[src/rtl/gps_uart_pkg.sv]
// Shared definitions for the GPS UART transmit and receive paths.
package gps_uart_pkg;

    localparam int DEFAULT_OSR = 20;

    localparam int PAR_NONE = 0;
    localparam int PAR_ODD  = 1;
    localparam int PAR_EVEN = 2;

    typedef enum logic [2:0] {
        IDLE,
        START,
        DATA,
        PAR,
        STOP
    } tx_state_t;

    // Only the low nbits of data take part; odd mode inverts the XOR so the frame has an odd count of ones.
    function automatic logic parity_bit(input logic [8:0] data, input int nbits, input int mode);
        logic p;
        p = 1'b0;
        for (int i = 0; i < 9; i++) begin
            if (i < nbits) p = p ^ data[i];
        end
        return (mode == PAR_ODD) ? ~p : p;
    endfunction

endpackage

[src/rtl/os_tick_gen.sv]
// Oversampling slot counter: counts 0..OSR-1 while enabled and flags the last cycle of each slot.
module os_tick_gen
    import gps_uart_pkg::*;
#(
    parameter int OSR = DEFAULT_OSR
) (
    input  logic clk,
    input  logic rst,
    input  logic clr,
    input  logic en,
    output logic slot_end
);

    localparam int CW = (OSR > 1) ? $clog2(OSR) : 1;
    localparam logic [CW-1:0] LAST = CW'(OSR - 1);

    logic [CW-1:0] os_cnt;

    always_ff @(posedge clk or posedge rst) begin
        if (rst) begin
            os_cnt <= '0;
        end else if (clr) begin
            os_cnt <= '0;
        end else if (en) begin
            os_cnt <= (os_cnt == LAST) ? '0 : os_cnt + 1'b1;
        end
    end

    assign slot_end = en && !clr && (os_cnt == LAST);

endmodule

[src/rtl/uart_tx_os.sv]
// UART transmitter with OSR clocks per bit and a one-word holding register for gapless back-to-back frames.
module uart_tx_os
    import gps_uart_pkg::*;
#(
    parameter int OSR       = DEFAULT_OSR,
    parameter int DATA_BITS = 8,
    parameter int PARITY    = PAR_NONE,
    parameter int STOP_BITS = 1
) (
    input  logic                 clk,
    input  logic                 rst,
    input  logic [DATA_BITS-1:0] tx_data,
    input  logic                 tx_valid,
    output logic                 tx_ready,
    output logic                 tx_out,
    output logic                 busy
);

    localparam int IW = $clog2(DATA_BITS);
    localparam logic [IW-1:0] LAST_DATA = IW'(DATA_BITS - 1);
    localparam logic [IW-1:0] LAST_STOP = IW'(STOP_BITS - 1);

    tx_state_t state, state_nxt;
    logic [DATA_BITS-1:0] shift_reg, hold_reg, word_in;
    logic [IW-1:0] bit_idx;
    logic hold_valid, par_bit, slot_end;
    logic accept, frame_start, load;

    assign tx_ready    = ~hold_valid;
    assign accept      = tx_valid && tx_ready;
    assign frame_start = (state == IDLE) || ((state == STOP) && slot_end && (bit_idx == LAST_STOP));
    assign load        = frame_start && (hold_valid || accept);
    // A held word always goes first; tx_data feeds the shifter directly only when the hold is empty.
    assign word_in     = hold_valid ? hold_reg : tx_data;

    os_tick_gen #(.OSR(OSR)) u_tick (
        .clk      (clk),
        .rst      (rst),
        .clr      (state == IDLE),
        .en       (state != IDLE),
        .slot_end (slot_end)
    );

    always_comb begin
        state_nxt = state;
        if (frame_start) begin
            state_nxt = load ? START : IDLE;
        end else if (slot_end) begin
            case (state)
                START: state_nxt = DATA;
                DATA:  if (bit_idx == LAST_DATA) state_nxt = (PARITY != PAR_NONE) ? PAR : STOP;
                PAR:   state_nxt = STOP;
                default: state_nxt = state;
            endcase
        end
    end

    always_ff @(posedge clk or posedge rst) begin
        if (rst) begin
            state      <= IDLE;
            busy       <= 1'b0;
            tx_out     <= 1'b1;
            bit_idx    <= '0;
            shift_reg  <= '0;
            hold_reg   <= '0;
            hold_valid <= 1'b0;
            par_bit    <= 1'b0;
        end else begin
            state <= state_nxt;
            busy  <= (state_nxt != IDLE);
            if (load) begin
                shift_reg  <= word_in;
                par_bit    <= parity_bit(9'(word_in), DATA_BITS, PARITY);
                bit_idx    <= '0;
                tx_out     <= 1'b0;
                hold_valid <= 1'b0;
            end else begin
                if (accept) begin
                    hold_reg   <= tx_data;
                    hold_valid <= 1'b1;
                end
                // The line level is registered, so each slot's level is chosen on the edge that opens it.
                if (frame_start) begin
                    tx_out <= 1'b1;
                end else if (slot_end) begin
                    case (state)
                        START: begin
                            tx_out  <= shift_reg[0];
                            bit_idx <= '0;
                        end
                        DATA: begin
                            if (bit_idx == LAST_DATA) begin
                                bit_idx <= '0;
                                tx_out  <= (PARITY != PAR_NONE) ? par_bit : 1'b1;
                            end else begin
                                bit_idx   <= bit_idx + 1'b1;
                                shift_reg <= shift_reg >> 1;
                                tx_out    <= shift_reg[1];
                            end
                        end
                        PAR: begin
                            tx_out  <= 1'b1;
                            bit_idx <= '0;
                        end
                        STOP: bit_idx <= bit_idx + 1'b1;
                        default: ;
                    endcase
                end
            end
        end
    end

endmodule

[config.mk]
export PLATFORM = asap7
export DESIGN_NAME = uart_tx_os
export DESIGN_NICKNAME = d
export VERILOG_FILES = /design/src/rtl/gps_uart_pkg.sv /design/src/rtl/os_tick_gen.sv /design/src/rtl/uart_tx_os.sv
export SDC_FILE = /design/constraint.sdc
export NUM_CORES = 1
export LEC_CHECK = 0
export ABC_AREA = 1
export CORE_UTILIZATION = 48
export CORNER = BC
export CTS_BUF_LIST = BUFx16f_ASAP7_75t_R
export CTS_CLUSTER_DIAMETER = 50
export DETAILED_ROUTE_END_ITERATION = 8
export DONT_BUFFER_PORTS = 1
export GPL_ROUTABILITY_DRIVEN = 0
export PLACE_DENSITY = 0.66
export SKIP_CTS_REPAIR_TIMING = 1
export SLEW_MARGIN = 20
export SYNTH_ARGS = -nofsm -noshare
export SYNTH_HDL_FRONTEND = slang
export SYNTH_SLANG_ARGS = --single-unit
[constraint.sdc]
# times in ps, capacitances in fF
create_clock -name clk -period 410 [get_ports clk]
set_input_delay 82 -clock clk [delete_from_list [all_inputs] [get_ports clk]]
set_output_delay 82 -clock clk [all_outputs]
set_load 1 [all_outputs]
==> run metrics, run 1 <==
Clk pin slew, worst setup/hold paths 9 ps; max frequency 3966 MHz; Synthesis Warnings 1; synthesized cell area 27.99 um^2; critical path class flip-flop to flip-flop; post-synth top area cell DFFASRHQNx1; via density per instance 5.820; average size of a mapped cell 0.1436 um^2; drt first pass iters 3; register bit total from synthesis 30; min cycle time layout 252.1 ps; Post-Synthesis Cells 195; DR vias 1618; VDD IR max 2474 uV; final worst-path cycle share 61.49%; die width 9.636 um; gr usage total 6.121%; Boundary Pins 14; list of most frequent post-synthesis cells DFFASRHQNx1, NOR2x1, AOI21x1, INVx1, NAND2x1; post-route core utilization 57.30%; clock latency on the worst-skew pair 32 ps; H-Tree Depth 2; status finished, final reports clean; CTS root buf BUFx16f; Final Hold Vio Count 0; FP Rows 27; CTS Buf Count 5; top-area cell type share of the netlist area 40.62%; Critical Path RT 426 ps; M4 wire len 28 um; CTS tree done; Die H 9.636 um; Main synth FF type DFFASRHQNx1; share of layout cells above drive strength 1 12.95%; reg-to-reg slack, setup 158 ps; RSZ-0062 raised after global routing no; leakage power 16.65 nW; Cell Pwr Density 8433 nW/um^2; crit end category flip-flop; maximum clock insertion buffer count 2; top cells by area, synth DFFASRHQNx1, AOI21x1, NOR2x1; first-pass GRT wire length 705 um; Worst Max-Slew Pin Slew 127.4 ps; nets 234; TritonCTS Sinks 30; M2 WL 152 um; Inst Count DP 270; pin count of the biggest net entering global routing 31; ys async rst share 100.0%; post-route antenna net violation count 0; Fin Setup TNS 0 ps; crit path max fanout 19; Initial Util 50.79%; Core Region 55.11 um^2; grt total ovfl 0; WL M3 213 um; ant diodes 0; synth-to-layout area growth 12.81%; Worst Path Arrival 269 ps; hpwl dp 314.5 um; vias in the first global route 1614; final setup violation count 0; Post-Place Worst Slack 158.8 ps; Max Slew Vio Count 0; CP Launch Type flip-flop; PnR worst setup slack 157.9 ps; Yosys cell types 23; Avg WL per Cell 1.471 um; Finished Layout Cells 278; DRT Wirelength 409 um; overall power 0.2663 mW; port buffer count 0; register area share after synthesis 40.63%; slew margin rel. 60.18%; clock skew 2.234 ps; Max Cap Violations 0; die footprint 92.85 um^2; DRC Markers 0; initial DRC count 15; Worst Hold Class flip-flop to flip-flop
[logic make-up (layout without fill, tap and decap cells)]
family	after synthesis	after routing	share of synthesized area, %
AOI/OAI and AO/OA	48	48	18.33
buffers and inverters	33	33	7.865
and+or+nand+nor	81	81	31.87
DFF	30	30	40.63
other	1	30	0.1563
xor gates and xnor gates	2	2	1.146
[routing by layer]
layer	vias to the layer above	global-route usage [%]	part of all wire [%]
M7	-	0	0
M5	0	2.271	3.7
M4	15	2.447	6.8
M3	50	12.81	52
M1	642	-	-
M2	911	12.31	37
M6	0	0	0
[cell usage in the layout (no fill, tap or decap), drive strengths merged]
cell and instances:
AND3 4, XOR2 2, TIEHI 30, OAI21 4, AO21 14, NOR3 2, OR2 1, OA21 4
NOR2 34, AND2 4, DFFASRHQN 30, BUF 6, INV 27, AOI21 26, NAND2 23, NAND3 13
[worst max-delay path, cell delays in order, from the launching register on]
cell	delay [ps]
DFFASRHQNx1	88
INVx1	16
NOR2x1	21
INVx1	14
NAND3x1	63
NAND2x1	16
OAI21x1	14
[final cells by class]
cell class | count | area (um^2)
clock buffer | 5 | 1.604
clock inverter | 3 | 0.2041
fill | 291 | 23.53
inverter | 24 | 1.050
multi-input combinational | 131 | 14.38
sequential | 30 | 11.37
tap | 54 | 1.575
tie | 30 | 1.312
timing repair buffer | 1 | 0.08748
[path summary, 6_finish.rpt]
kind                             start               end  depth (start not counted)
min in group asynchronous          rst  u_tick.os_cnt[2]                          2
hold / removal             hold_reg[7]       hold_reg[7]                          1
setup reg to reg            hold_valid            tx_out                          6
setup / recovery            hold_valid            tx_out                          6
hold reg to reg            hold_reg[7]       hold_reg[7]                          1
max in group asynchronous          rst            tx_out                          2
[power by group]
part           switching (mW)  internal (mW)  leakage, nW
Clock                  0.0531          0.114         1.76
Sequential            0.00347         0.0820         3.38
Combinational         0.00850        0.00558         11.5
[through the flow]
stage | area [um^2] | hold slack [ps]
5_1_grt | 31.58 | 41.01
3_3_place_gp | 29.77 | 39.47
4_1_cts | 31.58 | 40.58
6_report | 31.58 | 40.21
3_5_place_dp | 29.77 | 40.36
2_1_floorplan | 29.26 | 38.24
Note: power is estimated with default switching activity, not from simulation.
==> run 2, diff against run 1 <==
Settings changed: ABC_AREA 1 to 0, PLACE_DENSITY 0.66 to 0.69.
Clock period 410 ps to 220 ps, I/O delays scaled along.
==> run 2 against run 1 <==
Against the previous run: first-iteration DRC count rose by 73%; largest power group unchanged; sequential cell count did not move; core utilization rose by 3.0 points; combinational power rose by 96%; sequential power rose by 100%.
==> run metrics, run 2 <==
gr usage total 6.678% (was 6.121%); first-pass GRT wire length 672 um (was 705 um); RSZ-0062 raised after global routing no (unchanged); synth-to-layout area growth 19.72% (was 12.81%); ant diodes 0 (unchanged); Clk pin slew, worst setup/hold paths 7 ps (was 9 ps); most frequent cells in the layout DFFASRHQNx1, TIEHIx1, NAND2x1, INVx1 (was NOR2x1, DFFASRHQNx1, TIEHIx1, AOI21x1, INVx1); ys async rst share 100.0% (unchanged); crit end category flip-flop (unchanged); FP Rows 25 (was 27); VDD IR max 5617 uV (was 2474 uV); Post-Synthesis Cells 159 (was 195); via density per instance 6.395 (was 5.820); DRT Wirelength 404 um (was 409 um); list of most frequent post-synthesis cells DFFASRHQNx1, NAND2x1, INVx1, AO21x1, OA21x2 (was DFFASRHQNx1, NOR2x1, AOI21x1, INVx1, NAND2x1); M4 wire len 43 um (was 28 um); Critical Path RT 245 ps (was 426 ps); M2 WL 150 um (was 152 um); Max Cap Violations 0 (unchanged); CTS Buf Count 5 (unchanged); Worst Path Arrival 224 ps (was 269 ps); top-area cell type share of the netlist area 47.62% (was 40.62%); WHS Path Cells 1 (unchanged); Main synth FF type DFFASRHQNx1 (unchanged); clock skew 1.389 ps (was 2.234 ps); post-synth top area cell DFFASRHQNx1 (unchanged); Boundary Pins 14 (unchanged); hpwl dp 290.1 um (was 314.5 um); Core Region 47.39 um^2 (was 55.11 um^2); final worst-path cycle share 90.56% (was 61.49%); slew margin rel. 80.19% (was 60.18%); Slowest cell on crit path AO32x1 (was DFFASRHQNx1); cell with the most instances after synthesis DFFASRHQNx1; post-route antenna net violation count 0 (unchanged); register area share after synthesis 47.62% (was 40.63%); status finished, final reports clean (unchanged); register bit total from synthesis 30 (unchanged); post-route core utilization 60.34% (was 57.30%); Avg WL per Cell 1.629 um (was 1.471 um); DRC Markers 0 (unchanged); synthesized cell area 23.88 um^2 (was 27.99 um^2); grt total ovfl 0 (unchanged); Fin Setup TNS 0 ps (unchanged); Initial Util 50.40% (was 50.79%); Cell Pwr Density 17600 nW/um^2 (was 8433 nW/um^2); area of the multi-input gates 10.99 um^2 (was 14.38 um^2); drt first pass iters 3 (unchanged); vias in the first global route 1461 (was 1614); Worst Max-Slew Pin Slew 63.40 ps (was 127.4 ps); pin count of the biggest net entering global routing 31 (unchanged); initial DRC count 26 (was 15); DR vias 1586 (was 1618); Max Slew Vio Count 0 (unchanged); filler cell count 239 (was 291); Worst Hold Class input pin to flip-flop (was flip-flop to flip-flop); maximum clock insertion buffer count 2 (unchanged); clock latency on the worst-skew pair 30 ps (was 32 ps); Final Hold Vio Count 0 (unchanged); TritonCTS Sinks 30 (unchanged); crit path max fanout 9 (was 19); critical path class flip-flop to flip-flop (unchanged); CTS root buf BUFx16f (unchanged); die width 9.053 um (was 9.636 um); Seq. cell area 11.37 um^2 (unchanged); average size of a mapped cell 0.1502 um^2 (was 0.1436 um^2); crit-path max cell delay 44 ps (was 88 ps); Yosys cell types 31 (was 23); final setup violation count 0 (unchanged); top cells by area, synth DFFASRHQNx1, NAND2x1, OA21x2 (was DFFASRHQNx1, AOI21x1, NOR2x1); min cycle time layout 199.2 ps (was 252.1 ps); max frequency 5019 MHz (was 3966 MHz); WL M3 195 um (was 213 um); nets 209 (was 234); port buffer count 0 (unchanged); CP cell instances BUFx3 > AND3x1 > AO32x1 > OA211x2 > AO221x2 (was INVx1 > NOR2x1 > INVx1 > NAND3x1 > NAND2x1 > OAI21x1); share of layout cells above drive strength 1 26.77% (was 12.95%); Worst R2R Path Depth 5 (was 6); CTS tree done (unchanged); die footprint 81.96 um^2 (was 92.85 um^2); leakage power 15.98 nW (was 16.65 nW); CP Launch Type flip-flop (unchanged); Synthesis Warnings 1 (unchanged); Die H 9.053 um (was 9.636 um); H-Tree Depth 2 (unchanged)
[run 2: changes by cell type in the layout (fill, tap and decap cells not counted), moves of 4 or more]
cell,change
OA211x2,+7
NAND2x1,+5
BUFx3,+7
AO32x1,+4
NOR2x1,-21
AOI21x1,-25
AO21x1,-4
NAND3x1,-12
NAND2x2,-4
OA21x2,+6
INVx1,-4
AO221x2,+6
[run 2: cell type report]
class / count / area share (%)
Clock inverter: 2 / 0.4589
Multi-Input combinational cell: 102 / 38.45
Sequential cell: 30 / 39.78
Inverter: 20 / 3.060
Tap cell: 50 / 5.099
Tie cell: 30 / 4.589
Timing Repair Buffer: 9 / 2.958
Clock buffer: 5 / 5.609
[run 2: worst paths after layout]
kind / startpoint / endpoint / slack [ps]
setup reg to reg: state[0] / shift_reg[1] / 21
min in group asynchronous: rst / shift_reg[6] / 20
max in group asynchronous: rst / tx_out / 171
setup / recovery: state[0] / shift_reg[1] / 21
hold reg to reg: shift_reg[7] / shift_reg[7] / 48
hold / removal: tx_data[5] / hold_reg[5] / 17
[run 2: cells by family (layout without fill, tap and decap cells)]
| logic type | count (synthesis) | after routing | share of synthesized area [%] |
|---|---|---|---|
| flip-flops | 30 | 30 | 47.62 |
| buffers and inverters | 26 | 36 | 6.166 |
| AND/OR/NAND/NOR | 55 | 55 | 22.77 |
| XOR/XNOR | 3 | 3 | 2.015 |
| other | 1 | 30 | 0.1832 |
| AO/OA/AOI/OAI | 44 | 44 | 21.25 |
[run 2: per-stage QoR]
stage	worst slack [ps]	total power [mW]	hold WS [ps]	cells	cell area [um^2]
after global placement	27.72	0.2031	47.14	241	26.86
after detailed placement	22.42	0.2035	47.92	241	26.86
final	20.77	0.5033	16.82	248	28.59
after global routing	16.18	0.5154	15.04	248	28.59
after CTS	21.95	0.5068	16.35	248	28.59
after floorplan	14.88	0.2007	45.13	188	25.15
[run 2: power breakdown]
| group | switching, mW | internal [mW] | leakage, nW |
|---|---|---|---|
| clock network | 0.0918 | 0.210 | 1.71 |
| logic | 0.0148 | 0.0128 | 10.7 |
| registers | 0.00595 | 0.168 | 3.59 |
[run 2: worst max-delay path, delay by kind of cell (launching register included)]
kind / cells / cell delay [ps]
AOI/OAI and AO/OA: 3 / 106
DFF: 1 / 44
and+or+nand+nor: 1 / 21
buffers and inverters: 1 / 21
[run 2: layer usage]
| metal | up-vias | share of wire, % | track usage, % |
|---|---|---|---|
| M1 | 598 | - | - |
| M2 | 865 | 37 | 15.09 |
| M3 | 107 | 48 | 12.72 |
| M4 | 16 | 11 | 2.844 |
| M5 | 0 | 3.5 | 2.219 |
| M6 | 0 | 0 | 0 |
| M7 | - | 0 | 0 |
==> run 3, diff against run 2 <==
Settings changed: GPL_TIMING_DRIVEN set to 0, PLACE_DENSITY 0.69 to 0.66.
Clock period 220 ps to 195 ps, I/O delays scaled along.
==> run 3 against run 2 <==
Against the previous run: the flow now finishes with violations (negative setup slack); routed wire length rose by 4.2%; final cell count rose by 4.8%; clock power rose by 12%; core utilization rose by 2.5 points; sequential share of layout area fell by 1.6 points; critical path depth rose by 1; global-route usage barely moved; design area rose by 4.1%; non-clock buffer count rose by 12; register-to-register slack got worse by 27 ps; sequential power rose by 13%; critical endpoint is now shift_reg[0].
==> run metrics, run 3 (synthesis results as in run 2) <==
CP Buf/Inv Count 1 (unchanged); clock skew 1.985 ps (was 1.389 ps); DRT Wirelength 421 um (was 404 um); gr usage total 6.656% (was 6.678%); TritonCTS Sinks 30 (unchanged); Clk pin slew, worst setup/hold paths 8 ps (was 7 ps); Final Hold Vio Count 0 (unchanged); pin count of the biggest net entering global routing 31 (unchanged); final setup violation count 8 (was 0); die footprint 81.96 um^2 (unchanged); HP Start tx_data[5] (unchanged); maximum clock insertion buffer count 2 (unchanged); CP Launch Type flip-flop (unchanged); overall power 0.5645 mW (was 0.5033 mW); die width 9.053 um (unchanged); crit-path max cell delay 54 ps (was 44 ps); Max Cap Violations 0 (unchanged); Worst Max-Slew Pin Slew 187.0 ps (was 63.40 ps); Max Slew Vio Count 0 (unchanged); FP Rows 25 (unchanged); Avg WL per Cell 1.619 um (was 1.629 um); nets 221 (was 209); crit end category flip-flop (unchanged); share of layout cells above drive strength 1 31.90% (was 26.77%); drt first pass iters 4 (was 3); hpwl dp 291.9 um (was 290.1 um); filler cell count 249 (was 239); RR Startpoint state[0] (unchanged); CTS root buf BUFx16f (unchanged); CP top delay family compound AO/OA/AOI/OAI gates (unchanged); area of the multi-input gates 11.01 um^2 (was 10.99 um^2); Logic pwr share 5.3% (was 5.5%); CTS tree done (unchanged); Boundary Pins 14 (unchanged); initial DRC count 33 (was 26); final worst-path cycle share 103.3% (was 90.56%); DR vias 1637 (was 1586); H-Tree Depth 2 (unchanged); via density per instance 6.296 (was 6.395); synth-to-layout area growth 24.60% (was 19.72%); Slowest cell on crit path DFFASRHQNx1 (was AO32x1); switch share 22.18% (was 22.36%); CTS Buf Count 5 (unchanged); Seq. cell area 11.37 um^2 (unchanged); Worst Hold Class input pin to flip-flop (unchanged); critical path class flip-flop to flip-flop (unchanged); grt total ovfl 0 (unchanged); clock power share 59.8% (was 59.9%); Critical Path RT 220 ps (was 245 ps); most frequent cells in the layout DFFASRHQNx1, TIEHIx1, NAND2x1, INVx1, BUFx3 (was DFFASRHQNx1, TIEHIx1, NAND2x1, INVx1); vias in the first global route 1466 (was 1461); Die H 9.053 um (unchanged); PnR worst setup slack -6.528 ps (was 20.77 ps); sw power 0.1252 mW (was 0.1125 mW); Cell Pwr Density 18970 nW/um^2 (was 17600 nW/um^2); crit path max fanout 8 (was 9); VDD IR max 5781 uV (was 5617 uV); Worst Path Arrival 227 ps (was 224 ps); ant diodes 0 (unchanged); Critical Path Start state[0] (unchanged); post-route antenna net violation count 0 (unchanged); RSZ-0062 raised after global routing yes (was no); failing checks negative setup slack; DRC Markers 0 (unchanged); CP cell instances AND2x4 > AND5x2 > AO32x1 > BUFx6f > OA211x2 > AO221x2 (was BUFx3 > AND3x1 > AO32x1 > OA211x2 > AO221x2); Pint 0.4393 mW (was 0.3907 mW); leakage power 18.08 nW (was 15.98 nW); max frequency 4962 MHz (was 5019 MHz); Core Region 47.39 um^2 (unchanged); clock latency on the worst-skew pair 31 ps (was 30 ps); status finished, violations left (was finished, final reports clean); slew margin rel. 41.55% (was 80.19%); post-route core utilization 62.80% (was 60.34%); min cycle time layout 201.5 ps (was 199.2 ps); first-pass GRT wire length 663 um (was 672 um); port buffer count 0 (unchanged); Reg power frac 34.9% (was 34.6%); Initial Util 50.40% (unchanged)
run 3: power groups by stage:
stage | clock, mW | combinational, mW | sequential, mW
CTS | 0.341 | 0.0297 | 0.197
finish | 0.338 | 0.0302 | 0.197
global route | 0.347 | 0.0321 | 0.197
global placement | 0 | 0.0290 | 0.199
floorplan | 0 | 0.0277 | 0.199
detailed placement | 0 | 0.0295 | 0.199
run 3: path summary, 6_finish.rpt:
path / slack (ps) / endpoint / depth (start not counted)
worst max-delay path: -7 / shift_reg[0] / 6
worst min-delay path: 12 / hold_reg[5] / 1
worst max register to register: -7 / shift_reg[0] / 6
worst min register to register: 47 / shift_reg[7] / 2
max in group asynchronous: 87 / tx_out / 1
min in group asynchronous: 45 / shift_reg[6] / 1
run 3: area by class of cell:
type	instances	share of cell area (%)
buffer	5	1.813
tap	50	4.900
sequential	30	38.22
timing repair buffer	16	4.900
clock buffer	5	5.390
inverter	20	2.989
multi-input combinational	102	36.99
tie	30	4.410
clock inverter	2	0.3920
run 3: per-layer routing:
metal  up-vias  global-route usage [%]  wire length, um
M1         622                       -                -
M2         915                   14.96              158
M3          86                   12.72              212
M4          14                   2.534               36
M5           0                   2.543               14
M6           0                       0                0
M7           -                       0                0
run 3: per-stage QoR:
stage	std cells	hold WS [ps]	setup WS, ps	TNS, ps	instance area [um^2]
after floorplan	188	43.88	-3.358	-16.79	25.22
after global placement	238	44.02	-13.62	-132.4	26.68
after detailed placement	238	44.16	-14.16	-143.6	26.68
after CTS	245	11.06	-16.33	-173.7	28.40
after global routing	260	9.864	-10.94	-81.84	29.76
final	260	11.80	-6.528	-36.44	29.76
